[src/rtl/nibble_loader.sv]
// Assembles a W-bit word from NNIB nibbles, MS nibble first, and offers it downstream
// on a valid/ready handshake with backpressure and overflow reporting.
module nibble_loader #(
  parameter int unsigned NW   = 4,
  parameter int unsigned NNIB = 5,
  parameter int unsigned CW   = 3
) (
  input  logic                 CLK,
  input  logic                 RST,
  input  logic                 CLR,
  input  logic [NW-1:0]        DIN,
  input  logic                 DIN_VALID,
  input  logic                 Y_READY,
  output logic [NW*NNIB-1:0]   Y,
  output logic                 Y_VALID,
  output logic                 BUSY,
  output logic [CW-1:0]        CNT,
  output logic                 OVF
);

  localparam int unsigned W = NW * NNIB;

  typedef enum logic [1:0] {StIdle, StLoad, StFull} state_e;

  state_e       state;
  logic [W-1:0] sr;
  logic [W-1:0] sr_shift;

  assign sr_shift = {sr[W-NW-1:0], DIN};

  always_ff @(posedge CLK) begin
    if (RST) begin
      state   <= StIdle;
      sr      <= '0;
      Y       <= '0;
      Y_VALID <= 1'b0;
      BUSY    <= 1'b0;
      CNT     <= '0;
      OVF     <= 1'b0;
    end else begin
      OVF <= 1'b0;
      if (CLR) begin
        // Abort discards any nibble and handshake this cycle; Y keeps its last word.
        state   <= StIdle;
        sr      <= '0;
        Y_VALID <= 1'b0;
        BUSY    <= 1'b0;
        CNT     <= '0;
      end else begin
        unique case (state)
          StIdle: begin
            if (DIN_VALID) begin
              sr    <= sr_shift;
              CNT   <= CW'(1);
              BUSY  <= 1'b1;
              state <= StLoad;
            end
          end
          StLoad: begin
            if (DIN_VALID) begin
              sr <= sr_shift;
              if (CNT == CW'(NNIB - 1)) begin
                Y       <= sr_shift;
                Y_VALID <= 1'b1;
                CNT     <= '0;
                BUSY    <= 1'b0;
                state   <= StFull;
              end else begin
                CNT <= CNT + CW'(1);
              end
            end
          end
          StFull: begin
            if (Y_READY) begin
              Y_VALID <= 1'b0;
              if (DIN_VALID) begin
                // Drain and start the next word on the same edge.
                sr    <= sr_shift;
                CNT   <= CW'(1);
                BUSY  <= 1'b1;
                state <= StLoad;
              end else begin
                state <= StIdle;
              end
            end else if (DIN_VALID) begin
              OVF <= 1'b1;
            end
          end
          default: state <= StIdle;
        endcase
      end
    end
  end

endmodule

[config.mk]
export PLATFORM = asap7
export DESIGN_NAME = nibble_loader
export DESIGN_NICKNAME = d
export VERILOG_FILES = /design/src/rtl/nibble_loader.sv
export SDC_FILE = /design/constraint.sdc
export NUM_CORES = 1
export LEC_CHECK = 0
export BUFFER_PORTS_ARGS = -buffer_cell BUFx2_ASAP7_75t_R
export CAP_MARGIN = 20
export CORE_MARGIN = 2
export CORE_UTILIZATION = 40
export CORNER = BC
export DETAILED_ROUTE_END_ITERATION = 7
export GPL_ROUTABILITY_DRIVEN = 0
export HOLD_SLACK_MARGIN = 6.0
export PLACE_DENSITY = 0.61
export SETUP_SLACK_MARGIN = 50.0
export SLEW_MARGIN = 20
export SYNTH_ARGS = -nofsm -noshare
export SYNTH_HDL_FRONTEND = slang
export SYNTH_SLANG_ARGS = --single-unit
[constraint.sdc]
# times in ps, capacitances in fF
create_clock -name CLK -period 270 [get_ports CLK]
set_input_delay 67.5 -clock CLK [delete_from_list [all_inputs] [get_ports CLK]]
set_output_delay 67.5 -clock CLK [all_outputs]
set_load 10 [all_outputs]
# Word-level counts from Yosys, hierarchy flattened
# Index checks and enable logic that the tools add are counted.
dict set report classes {
  n_addsub 1
  eq_ne 7
  n_mux 24
  bitwise 2
  reduce_logical 13
}
# operator n
set op_table {}
lappend op_table {{$mux 20} 2}
lappend op_table {{$pmux 20 s2} 1}
lappend op_table {{$reduce_and 4->1} 4}
lappend op_table {{$mux 3} 4}
lappend op_table {{$mux 1} 9}
lappend op_table {{$pmux 3 s3} 1}
lappend op_table {{$mux 2} 4}
lappend op_table {{$ne 2x2->1 const B} 4}
lappend op_table {{$pmux 2 s3} 1}
lappend op_table {{$reduce_bool 2->1} 2}
lappend op_table {{$reduce_or 2->1} 2}
lappend op_table {{$reduce_or 4->1} 1}
lappend op_table {{$add 3x1->3 const B} 1}
lappend op_table {{$eq 3x3->1 const B} 1}
lappend op_table {{$pmux 1 s3} 1}
lappend op_table {{$reduce_and 3->1} 1}
lappend op_table {{$reduce_bool 3->1} 1}
lappend op_table {{$eq 2x1->1 const B} 1}
lappend op_table {{$eq 2x2->1 const B} 1}
lappend op_table {{$logic_not 2->1} 1}
lappend op_table {{$not 1->1} 2}
lappend op_table {{$pmux 1 s2} 1}
lappend op_table {{$reduce_and 2->1} 1}
dict set report totals {
  ff_bits 48
  input_bits 9
}

# Depth between registers and ports, before layout
# Gate-level depths: netlist of the first run.
dict set report depth {
  ltp_word 4
  depth_mapped 6
  ltp_nobuf 4
}

# Least setup slack after synthesis of the first run
# No wires, ideal clock.
dict set report synth_timing {
  path_kind {input port to flip-flop}
  startpoint {input DIN_VALID}
  endpoint {register Y[0]}
  t_arrival_ps 181.7
  slack_ps 78.2
  stages 6
  path_cell_list {NAND2x1 OR5x1 BUFx6f BUFx12f OR3x1 OA211x2}
}
dict set report synth_between {
  elab_chain_len 1
}
# element line
set synth_lines {}
lappend synth_lines {{start: declaration} 12} ;# input logic DIN_VALID,
lappend synth_lines {{$reduce_and 4->1 (no line)} n/a}
lappend synth_lines {{end signal: assignment} 63} ;# Y <= sr_shift;
lappend synth_lines {{end: declaration} 14} ;# output logic [NW*NNIB-1:0] Y,
# Every way passes these cells.
# A chain may end at the register's enable or synchronous reset.

# Worst setup path in the final report of the first run
dict set report layout_timing {
  startpoint {register CNT[0]}
  endpoint {output CNT[0]}
}
# element line
set layout_rtl {}
lappend layout_rtl {{start: declaration} 17} ;# output logic [CW-1:0] CNT,
lappend layout_rtl {{start signal: assignment} 69} ;# CNT <= CNT + CW'(1);
# No word-level cell between the ends.

==> summary.md, run 1 <==
| Metric | Value |
|---|---|
| FF-to-FF Start | `state[0]$_SDFFE_PP0P_` |
| Starting DRT DRC Count | `49` |
| Start point of the worst hold path | `sr[0]$_SDFFE_PP0P_` |
| Total die area | `152 sq um` |
| Yosys top cell by area | `DFFHQNx1_ASAP7_75t_R` |
| Final period utilization | `0.790` |
| Area share of the largest cell type after synthesis | `0.464` |
| Synth Net Count | `217` |
| Number of ports placed on the die boundary | `35` |
| Final-report hold violation count | `0` |
| Worst vdd ir | `0.00322 V` |
| Worst Tran Pin Value | `63.8 ps` |
| Post-detail-place hpwl | `377 um` |
| Number of setup buffers added after CTS | `0` |
| Sum of overflow across all layers after global routing | `0` |
| Number of maximum-capacitance constraint violations | `0` |
| Unrepaired setup endpoints after global routing | `false` |
| Clk Latency, worst-skew pair | `40 ps` |
| Post-synthesis sequential area ratio | `0.464` |
| Wire length of the first global-routing pass | `816 um` |
| Clock slew at the register clock pins of the worst setup and hold paths | `30 ps` |
| Post-Route Setup TNS | `0 ps` |
| Headroom to the max-slew limit | `0.801` |
| Internal Power | `0.000348 W` |
| Clock sink total | `44` |
| Clock buffers created by TritonCTS | `5` |
| Async set or reset register ratio after synthesis | `0` |
| Largest family of logic cells by synthesized area | `compound AO/OA/AOI/OAI gates` |
| Min Tclk post-route | `213 ps` |
| Worst Setup End Kind | `primary output` |
| Static leakage | `19.5 nW` |
| Antenna violation net count after detailed routing | `0` |
| Number of synthesized register bits | `44` |
| Post-detailed-route DRC marker count | `0` |
| Buffer cell driving the clock tree root | `BUFx2_ASAP7_75t_R` |
| Slack of the worst reg-to-reg path | `82 ps` |
| Synthesized-area fraction occupied by xor and xnor cells | `0.00580` |
| Post-synthesis compound-gate area fraction | `0.312` |
| Synthesized cell area | `27.7 sq um` |
| Number of warnings reported in the yosys synthesis log | `1` |
| Dominant cells by area after synthesis | `DFFHQNx1_ASAP7_75t_R, OA211x2_ASAP7_75t_R, AOI211x1_ASAP7_75t_R` |
| Final cell count without fillers | `303` |
| Arithmetic-cell share of the synthesized area counting full adders, half adders and majority gates | `0` |
| Reported net switching power | `0.000103 W` |
| Category of the most critical setup path | `register to primary output` |
| Count of unique library cells instantiated by Yosys | `23` |
| Die width | `12.3 um` |
| Switching share of power | `0.228` |
| Fin nets | `251` |
| Vias | `1,838` |
| Largest stage delay, worst path | `53 ps` |
| Maximum root-to-sink buffer count | `2` |
| Slew Limit Fails | `0` |
| Deepest level of the CTS H-tree | `2` |
| Drt total wl | `507 um` |
| Initial core utilization | `0.413` |
| Pin count of the biggest net entering global routing | `24` |
| Worst-path fanout max | `5` |
| Pwr Density | `14,000 nW/um^2` |
| CTS tree | `built` |
| Data required time of the critical path | `203 ps` |
| Via count of the first global-routing pass | `1,664` |
| Cell chain of the critical path | `INVx1 > BUFx2` |
| M4 Resource Use GR | `0.0176` |
| Data arrival time of the worst path | `146 ps` |
| Combinational Power Share | `0.076` |
| M2 routing resource usage after global routing | `0.0943` |
| # setup viols final | `0` |
| Number of inserted diodes | `0` |
| Post-synthesis share of cell area spent on and, or, nand and nor gates | `0.0912` |
| Fraction of final layout cells sized beyond drive strength 1 | `0.391` |
| Share of power burned in the clock network | `0.366` |
| First-pass DRT Iterations | `2` |
| Filler instances | `374` |
| Class of the worst hold path | `register to register` |
| Avg Cell Area, Syn | `0.133 sq um` |
| Hold path endpoint | `Y[4]$_SDFFE_PP0P_` |
| Worst clock skew on the final layout | `3.84 ps` |
| Synthesized instance count | `208` |
| Via density | `6.07` |
| Hold-critical path depth | `1` |
| Instance count after placement with tap cells included | `295` |
| Grt peak-use layer | `M2` |
| Buffers added on ports | `34` |
| Crit path launch type | `register` |
| Cell types with the highest counts after synthesis | `INVx1_ASAP7_75t_R, DFFHQNx1_ASAP7_75t_R, OA211x2_ASAP7_75t_R` |
| Count of cells resized by post-cts repair | `0` |
| Outcome | `finished clean` |
| Die outline height | `12.3 um` |
| Global Route Usage Sum | `0.0415` |
| Slowest cell on the critical path | `DFFHQNx1_ASAP7_75t_R` |
| FMAX | `4.69 GHz` |
| Standard-cell row count | `30` |
| Global-route M3 utilization | `0.0769` |
| Hold_buf cts | `0` |
| Most used standard cell by instance count after synthesis | `INVx1_ASAP7_75t_R` |
| Critical register-to-register path endpoint | `sr[2]$_SDFFE_PP0P_` |
| Worst r2r path cells | `4` |
| Commonest register cell after synthesis | `DFFHQNx1_ASAP7_75t_R` |
| Routed wire length per instance | `1.67 um` |
| Core ar. | `66.9 sq um` |
| Register share of total power | `0.559` |
| Area growth syn-to-layout | `16.2%` |
==> placed cells by master (no fill, tap or decap) <==
master / instances
AND5x1_ASAP7_75t_R: 3
AND3x1_ASAP7_75t_R: 5
NOR2x1_ASAP7_75t_R: 2
AOI21x1_ASAP7_75t_R: 1
OA21x2_ASAP7_75t_R: 15
BUFx3_ASAP7_75t_R: 9
INVx1_ASAP7_75t_R: 45
OR5x1_ASAP7_75t_R: 1
OR3x1_ASAP7_75t_R: 9
AOI211x1_ASAP7_75t_R: 13
OA211x2_ASAP7_75t_R: 25
OR2x2_ASAP7_75t_R: 2
AO32x1_ASAP7_75t_R: 1
BUFx2_ASAP7_75t_R: 39
NAND2x1_ASAP7_75t_R: 2
BUFx4f_ASAP7_75t_R: 1
XOR2x2_ASAP7_75t_R: 1
AO21x1_ASAP7_75t_R: 19
INVx4_ASAP7_75t_R: 1
OR4x1_ASAP7_75t_R: 2
DFFHQNx1_ASAP7_75t_R: 44
AND4x1_ASAP7_75t_R: 1
BUFx12_ASAP7_75t_R: 2
==> logic make-up (layout without fill, tap and decap cells) <==
group	count (synthesis)	in the layout
buffers and inverters	62	97
xor gates and xnor gates	1	1
AOI/OAI and AO/OA	74	74
and+or+nand+nor	27	27
DFF	44	44
==> critical path: cells and delay by family (launching register included) <==
kind,cells,cell delay [ps]
buf+inv,2,51
flops,1,53
==> routing by layer <==
metal / part of all wire / vias up / routed length [um]
M7: 0 / - / 0
M6: 0 / 0 / 0
M5: 0.043 / 0 / 22
M4: 0.081 / 26 / 41
M3: 0.47 / 92 / 238
M2: 0.40 / 945 / 204
M1: - / 775 / -
==> per-stage QoR <==
stage / hold slack, ps / area (sq um) / setup WS [ps] / util / total power [W]
finish: 40.8 / 32.1 / 56.6 / 0.480 / 0.000451
global route: 42.4 / 32.1 / 50.3 / 0.480 / 0.000460
CTS: 41.2 / 32.1 / 56.8 / 0.480 / 0.000452
detailed placement: 40.0 / 31.2 / 57.0 / 0.466 / 0.000296
global placement: 39.7 / 31.2 / 56.9 / 0.466 / 0.000296
floorplan: 38.9 / 27.7 / 78.2 / - / 0.000288
==> registers in the layout, summed over array words and instances, names as in the netlist <==
| signal | count |
|---|---|
| Y_VALID | 1 |
| BUSY | 1 |
| CNT | 3 |
| OVF | 1 |
| sr | 16 |
| state | 2 |
| Y | 20 |
==> worst max path at each step <==
stage | start | endpoint | slack, ps | cells past startpoint
2_1_floorplan | DIN_VALID | Y[0]$_SDFFE_PP0P_ | 78 | 6
3_3_place_gp | DIN_VALID | Y[18]$_SDFFE_PP0P_ | 57 | 6
3_5_place_dp | DIN_VALID | Y[18]$_SDFFE_PP0P_ | 57 | 6
4_1_cts | CNT[0]$_SDFFE_PP0P_ | CNT[0] | 57 | 2
5_1_grt | CNT[0]$_SDFFE_PP0P_ | CNT[0] | 50 | 2
6_report | CNT[0]$_SDFFE_PP0P_ | CNT[0] | 57 | 2
==> power groups by stage <==
| stage | Clock (W) | Sequential (W) | Combinational [W] |
|---|---|---|---|
| finish | 0.000165 | 0.000252 | 0.0000340 |
| global route | 0.000172 | 0.000252 | 0.0000359 |
| CTS | 0.000166 | 0.000252 | 0.0000343 |
| detailed placement | 0 | 0.000261 | 0.0000342 |
| global placement | 0 | 0.000261 | 0.0000341 |
| floorplan | 0 | 0.000261 | 0.0000272 |
==> layout make-up <==
cell class | instances | area, sq um | area share
clock buffer | 8 | 0.948 | 0.0295
inverter | 46 | 2.06 | 0.0639
multi-input combinational | 102 | 11.3 | 0.351
sequential | 44 | 12.8 | 0.399
tap | 60 | 1.75 | 0.0544
timing repair buffer | 43 | 3.27 | 0.102
No activity file was read; power rests on OpenSTA's default activity.
==> run 2, diff against run 1 <==
--- a/config.mk
+++ b/config.mk
@@ -5,6 +5,7 @@
 export SDC_FILE = /design/constraint.sdc
 export NUM_CORES = 1
 export LEC_CHECK = 0
+export ABC_AREA = 1
 export BUFFER_PORTS_ARGS = -buffer_cell BUFx2_ASAP7_75t_R
 export CAP_MARGIN = 20
 export CORE_MARGIN = 2
@@ -13,7 +14,7 @@
 export DETAILED_ROUTE_END_ITERATION = 7
 export GPL_ROUTABILITY_DRIVEN = 0
 export HOLD_SLACK_MARGIN = 6.0
-export PLACE_DENSITY = 0.61
+export PLACE_DENSITY = 0.63
 export SETUP_SLACK_MARGIN = 50.0
 export SLEW_MARGIN = 20
 export SYNTH_ARGS = -nofsm -noshare
==> constraint.sdc (replaced) <==
# times in ps, capacitances in fF
create_clock -name CLK -period 192 [get_ports CLK]
set_input_delay 48 -clock CLK [delete_from_list [all_inputs] [get_ports CLK]]
set_output_delay 48 -clock CLK [all_outputs]
set_load 10 [all_outputs]
==> summary.md, run 2 <==
| Metric | Value |
|---|---|
| Cell types with the highest counts after synthesis | `INVx1_ASAP7_75t_R, DFFHQNx1_ASAP7_75t_R, OAI21x1_ASAP7_75t_R` |
| Number of synthesized register bits | `44` |
| Most used standard cell by instance count after synthesis | `INVx1_ASAP7_75t_R` |
| Outcome | `finished clean` |
| Drt total wl | `632 um` |
| Hold_buf cts | `0` |
| Post-synthesis sequential area ratio | `0.401` |
| Dominant cells by area after synthesis | `DFFHQNx1_ASAP7_75t_R, OAI21x1_ASAP7_75t_R, AND2x2_ASAP7_75t_R` |
| Slack of the worst reg-to-reg path | `28 ps` |
| Clk Latency, worst-skew pair | `41 ps` |
| Number of warnings reported in the yosys synthesis log | `1` |
| Number of ports placed on the die boundary | `35` |
| Clock buffers created by TritonCTS | `5` |
| Filler instances | `391` |
| Clock sink total | `44` |
| Synthesized cell area | `32.0 sq um` |
| Data required time of the critical path | `224 ps` |
| Pin count of the biggest net entering global routing | `17` |
| Worst vdd ir | `0.00450 V` |
| Category of the most critical setup path | `register to register` |
| Via count of the first global-routing pass | `2,184` |
| Wire length of the first global-routing pass | `1.04 mm` |
| Data arrival time of the worst path | `196 ps` |
| Buffer cell driving the clock tree root | `BUFx2_ASAP7_75t_R` |
| Yosys top cell by area | `DFFHQNx1_ASAP7_75t_R` |
| Hold-critical path depth | `3` |
| Count of unique library cells instantiated by Yosys | `22` |
| Register bank with the most flops | `Y` |
| Post-synthesis compound-gate area fraction | `0.202` |
| Fin nets | `342` |
| Top flop regs | `Y (20), sr (16), CNT (3)` |
| Routed wire length per instance | `1.59 um` |
| Slew Limit Fails | `0` |
| Largest stage delay, worst path | `55 ps` |
| Synthesized instance count | `254` |
| Headroom to the max-slew limit | `0.831` |
| Initial core utilization | `0.419` |
| Hold path endpoint | `sr[0]$_SDFFE_PP0P_` |
| Area used by multi-input combinational logic | `17.5 sq um` |
| Fraction of final layout cells sized beyond drive strength 1 | `0.500` |
| Largest family of logic cells by synthesized area | `simple AND/OR/NAND/NOR gates` |
| Die outline height | `12.9 um` |
| Die width | `12.9 um` |
| First-pass DRT Iterations | `2` |
| Start point of the worst hold path | `DIN[0]` |
| Global Route Usage Sum | `0.0479` |
| Antenna violation net count after detailed routing | `0` |
| Min Tclk post-route | `164 ps` |
| Final period utilization | `0.855` |
| Number of inserted diodes | `0` |
| Arithmetic-cell share of the synthesized area counting full adders, half adders and majority gates | `0` |
| Post-synthesis share of cell area spent on and, or, nand and nor gates | `0.289` |
| Worst r2r path cells | `7` |
| Post-Route Setup TNS | `0 ps` |
| Pwr Density | `15,100 nW/um^2` |
| Cell chain of the critical path | `BUFx6f > NOR2x2 > NAND3x2 > BUFx3 > BUFx4f > AND2x2 > NOR2x1` |
| Buffers added on ports | `34` |
| Area share of the largest cell type after synthesis | `0.401` |
| Post-detailed-route DRC marker count | `0` |
| Pre-CTS setup slack | `8.29 ps` |
| Maximum root-to-sink buffer count | `2` |
| Static leakage | `36.7 nW` |
| Standard-cell row count | `32` |
| Avg Cell Area, Syn | `0.126 sq um` |
| Worst Tran Pin Value | `54.0 ps` |
| Final Core Density | `0.603` |
| FF-to-FF Start | `state[0]$_SDFFE_PP0P_` |
| Worst clock skew on the final layout | `3.90 ps` |
| Number of maximum-capacitance constraint violations | `0` |
| Slowest cell on the critical path | `DFFHQNx2_ASAP7_75t_R` |
| Sum of overflow across all layers after global routing | `0` |
| Area growth syn-to-layout | `43.9%` |
| Starting DRT DRC Count | `26` |
| Total die area | `168 sq um` |
| Post-detail-place hpwl | `379 um` |
| Power consumption | `0.000694 W` |
| Final cell count without fillers | `398` |
| Class of the worst hold path | `input pin to register` |
| FMAX | `6.09 GHz` |
| Unrepaired setup endpoints after global routing | `true` |
| Worst Setup End Kind | `register` |
| Critical register-to-register path endpoint | `Y[10]$_SDFFE_PP0P_` |
| Synth Net Count | `263` |
| Flip-flop count of the largest register, all copies and words added | `20` |
| Vias | `2,207` |
| Final-report hold violation count | `0` |
| Instance count after placement with tap cells included | `350` |
| Crit path launch type | `register` |
| Core ar. | `76.5 sq um` |
| Via density | `5.55` |
| Commonest register cell after synthesis | `DFFHQNx1_ASAP7_75t_R` |
| Final worst setup slack | `27.9 ps` |
| Combined flip-flop and latch cell area | `12.9 sq um` |
| Most frequent cells in the layout | `DFFHQNx1_ASAP7_75t_R, OAI21x1_ASAP7_75t_R, BUFx6f_ASAP7_75t_R` |
| Synthesized-area fraction occupied by xor and xnor cells | `0.00501` |
| # setup viols final | `0` |
| Async set or reset register ratio after synthesis | `0` |
| CTS tree | `built` |
| Clock slew at the register clock pins of the worst setup and hold paths | `30 ps` |
| Deepest level of the CTS H-tree | `2` |
| Worst-path fanout max | `5` |
run 2: cells by family (layout without fill, tap and decap cells):
| group | count (synthesis) | in the layout |
|---|---|---|
| simple gates | 93 | 93 |
| buf+inv | 60 | 140 |
| compound gates | 56 | 56 |
| flops | 44 | 44 |
| xor+xnor | 1 | 1 |
run 2: how the worst max path moves through the flow:
stage                                      from                  end  slack [ps]  cells past startpoint
after floorplan           state[0]$_SDFFE_PP0P_  sr[15]$_SDFFE_PP0P_          16                      5
after global placement                DIN_VALID    Y[1]$_SDFFE_PP0P_           8                      7
after global routing        CNT[0]$_SDFFE_PP0P_    Y[0]$_SDFFE_PP0P_          20                      8
after CTS                   CNT[1]$_SDFFE_PP0P_               CNT[1]          29                      2
final                     state[0]$_SDFFE_PP0P_   Y[10]$_SDFFE_PP0P_          28                      7
after detailed placement              DIN_VALID    Y[9]$_SDFFE_PP0P_           8                      7
run 2: through the flow:
stage	hold WS [ps]	instance area, sq um
after floorplan	46.2	32.3
after global placement	45.8	36.4
after detailed placement	46.2	36.4
after CTS	19.5	44.0
after global routing	18.9	46.1
final	21.0	46.1
run 2: metal layers:
metal | up-vias | wire, um | track usage
M4 | 20 | 54 | 0.0217
M7 | - | 0 | 0
M6 | 0 | 0 | 0
M2 | 1196 | 267 | 0.110
M3 | 71 | 290 | 0.0889
M5 | 0 | 20 | 0.0137
M1 | 920 | - | -
run 2: worst max-delay path: cells and delay by family, from the launching register on:
| family | cells | cell delay [ps] |
|---|---|---|
| flops | 1 | 55 |
| simple gates | 4 | 47 |
| buf+inv | 3 | 51 |
run 2: cell type report:
class | instances | share of cell area
multi-input cells | 150 | 0.380
inverters | 49 | 0.0509
well taps | 64 | 0.0405
flip-flops and latches | 44 | 0.279
clock buffers | 8 | 0.0206
repair buffers | 83 | 0.229
run 2: timing repair:
| action | in CTS | in global routing |
|---|---|---|
| resized for setup | 127 | 26 |
| pin swaps | 10 | 37 |
| endpoints found under the setup margin | 69 | 70 |
| setup buffers | 23 | 8 |
| gates cloned | 9 | 0 |
run 2: where the power goes:
| part | switching [W] | internal, W | total (W) |
|---|---|---|---|
| Clock | 0.000113 | 0.000119 | 0.000231 |
| Sequential | 0.00000387 | 0.000349 | 0.000353 |
| Combinational | 0.0000602 | 0.0000493 | 0.000109 |
==> run 3, diff against run 2 <==
--- a/config.mk
+++ b/config.mk
@@ -14,6 +14,7 @@
 export DETAILED_ROUTE_END_ITERATION = 7
 export GPL_ROUTABILITY_DRIVEN = 0
 export HOLD_SLACK_MARGIN = 6.0
+export MAX_ROUTING_LAYER = M5
 export PLACE_DENSITY = 0.63
 export SETUP_SLACK_MARGIN = 50.0
 export SLEW_MARGIN = 20
==> summary.md, run 3 (synthesized netlist as in run 2, its figures left out) <==
| Metric | Value |
|---|---|
| Outcome | `finished clean` |
| Worst r2r path cells | `8` |
| Worst clock skew on the final layout | `3.29 ps` |
| Instance count after placement with tap cells included | `351` |
| Post-detail-place hpwl | `386 um` |
| Slowest cell on the critical path | `DFFHQNx2_ASAP7_75t_R` |
| Worst-path fanout max | `3` |
| Data required time of the critical path | `144 ps` |
| Pin count of the biggest net entering global routing | `17` |
| Slew Limit Fails | `0` |
| Deepest level of the CTS H-tree | `2` |
| Worst Tran Pin Value | `53.4 ps` |
| Share of power burned in the clock network | `0.274` |
| Post-Route Setup TNS | `0 ps` |
| Final period utilization | `0.887` |
| Pwr Density | `13,300 nW/um^2` |
| Flip-flop count of the largest register, all copies and words added | `20` |
| Number of inserted diodes | `0` |
| Largest stage delay, worst path | `53 ps` |
| Internal Power | `0.000455 W` |
| Number of maximum-capacitance constraint violations | `0` |
| Fin nets | `349` |
| Initial core utilization | `0.419` |
| Crit path launch type | `register` |
| # setup viols final | `0` |
| Start point of the worst hold path | `DIN[0]` |
| First-pass DRT Iterations | `3` |
| Buffers added on ports | `34` |
| Slack of the worst reg-to-reg path | `24 ps` |
| Headroom to the max-slew limit | `0.833` |
| Final worst setup slack | `21.7 ps` |
| Critical register-to-register path endpoint | `Y[10]$_SDFFE_PP0P_` |
| Hold path endpoint | `sr[0]$_SDFFE_PP0P_` |
| Switching share of power | `0.276` |
| Static leakage | `40.0 nW` |
| Most frequent cells in the layout | `INVx1_ASAP7_75t_R, OAI21x1_ASAP7_75t_R, DFFHQNx1_ASAP7_75t_R` |
| Combinational Power Share | `0.163` |
| Length of routed wiring on M2 | `263 um` |
| Total die area | `168 sq um` |
| Min Tclk post-route | `170 ps` |
| Wire length of the first global-routing pass | `1.06 mm` |
| Data arrival time of the worst path | `122 ps` |
| Routed wire length per instance | `1.58 um` |
| Vias | `2,197` |
| Cell chain of the critical path | `INVx2 > BUFx6f` |
| Clock slew at the register clock pins of the worst setup and hold paths | `29 ps` |
| Drt total wl | `639 um` |
| Pre-CTS setup slack | `14.4 ps` |
| Clock buffers created by TritonCTS | `5` |
| Category of cells accounting for the largest share of critical-path delay | `flip-flops` |
| Top flop regs | `Y (20), sr (16), CNT (3)` |
| Die width | `12.9 um` |
| Register bank with the most flops | `Y` |
| Clock sink total | `44` |
| Post-detailed-route DRC marker count | `0` |
| CTS tree | `built` |
| Clk Latency, worst-skew pair | `40 ps` |
| Standard-cell row count | `32` |
| Class of the worst hold path | `input pin to register` |
| Via count of the first global-routing pass | `2,156` |
| Sum of overflow across all layers after global routing | `0` |
| Hold_buf cts | `0` |
| Via density | `5.42` |
| Number of ports placed on the die boundary | `35` |
| Buffer cell driving the clock tree root | `BUFx2_ASAP7_75t_R` |
| Critical path buffers and inverters | `2` |
| Reported net switching power | `0.000173 W` |
| FF-to-FF Start | `CNT[0]$_SDFFE_PP0P_` |
| Unrepaired setup endpoints after global routing | `true` |
| Core ar. | `76.5 sq um` |
| Die outline height | `12.9 um` |
| Antenna violation net count after detailed routing | `0` |
| Area growth syn-to-layout | `47.1%` |
| Final cell count without fillers | `405` |
| Length of routed M3 wiring | `295 um` |
| Category of the most critical setup path | `register to primary output` |
| Global Route Usage Sum | `0.0647` |
| Register share of total power | `0.563` |
| Worst Setup End Kind | `primary output` |
| Starting DRT DRC Count | `28` |
| Hold-critical path depth | `3` |
| Worst vdd ir | `0.00412 V` |
| Fraction of final layout cells sized beyond drive strength 1 | `0.507` |
| Final-report hold violation count | `0` |
| FMAX | `5.87 GHz` |
| Final-layout worst hold slack | `21.2 ps` |
| Length of routed M4 wiring | `56 um` |
| Maximum root-to-sink buffer count | `2` |
==> run 3: cell type report <==
cell class	instances	area [sq um]
Fill cell	393	29.4
Multi-Input combinational cell	150	18.2
Sequential cell	44	12.9
Timing Repair Buffer	90	11.2
Inverter	49	2.32
Tap cell	64	1.87
Clock buffer	8	0.627
==> run 3: worst max path at each step <==
| stage | from | endpoint | slack, ps | depth (start not counted) |
|---|---|---|---|---|
| CTS | CNT[1]$_SDFFE_PP0P_ | CNT[1] | 20 | 2 |
| global route | CNT[1]$_SDFFE_PP0P_ | CNT[1] | 15 | 2 |
| global placement | DIN_VALID | Y[4]$_SDFFE_PP0P_ | 16 | 7 |
| detailed placement | DIN_VALID | Y[11]$_SDFFE_PP0P_ | 14 | 7 |
| floorplan | state[0]$_SDFFE_PP0P_ | sr[15]$_SDFFE_PP0P_ | 16 | 5 |
| finish | CNT[1]$_SDFFE_PP0P_ | CNT[1] | 22 | 2 |
==> run 3: worst min-delay path: stages <==
cell	delay, ps
BUFx2_ASAP7_75t_R	13
NAND2x2_ASAP7_75t_R	7
AOI21x1_ASAP7_75t_R	6
==> run 3: stage by stage <==
| stage | power [W] | utilization | area, sq um |
|---|---|---|---|
| floorplan | 0.000437 | - | 32.3 |
| global route | 0.000643 | 0.616 | 47.1 |
| global placement | 0.000447 | 0.476 | 36.4 |
| finish | 0.000628 | 0.616 | 47.1 |
| CTS | 0.000628 | 0.598 | 45.8 |
| detailed placement | 0.000447 | 0.476 | 36.4 |
==> run 3: power by group through the flow <==
stage	clock network (W)	registers, W	logic (W)
after floorplan	0	0.000366	0.0000703
after global placement	0	0.000367	0.0000802
after detailed placement	0	0.000367	0.0000803
after CTS	0.000174	0.000354	0.000100
after global routing	0.000183	0.000354	0.000106
final	0.000172	0.000354	0.000102
==> run 3: what timing repair did <==
item                                    CTS  global route
pin swaps                                19            31
endpoints found under the hold margin     0             0
gates cloned                             10             0
gates resized for setup                 151            13
endpoints found under the setup margin   70            69
setup buffers                            28             8
==> run 3: routing by layer <==
metal  vias to the layer above  GRT usage  part of all wire
M7                           -          -                 0
M4                          20     0.0259             0.088
M3                          60     0.0924              0.46
M6                           0          -                 0
M1                         933          -                 -
M5                           0     0.0154             0.036
M2                        1184      0.110              0.41
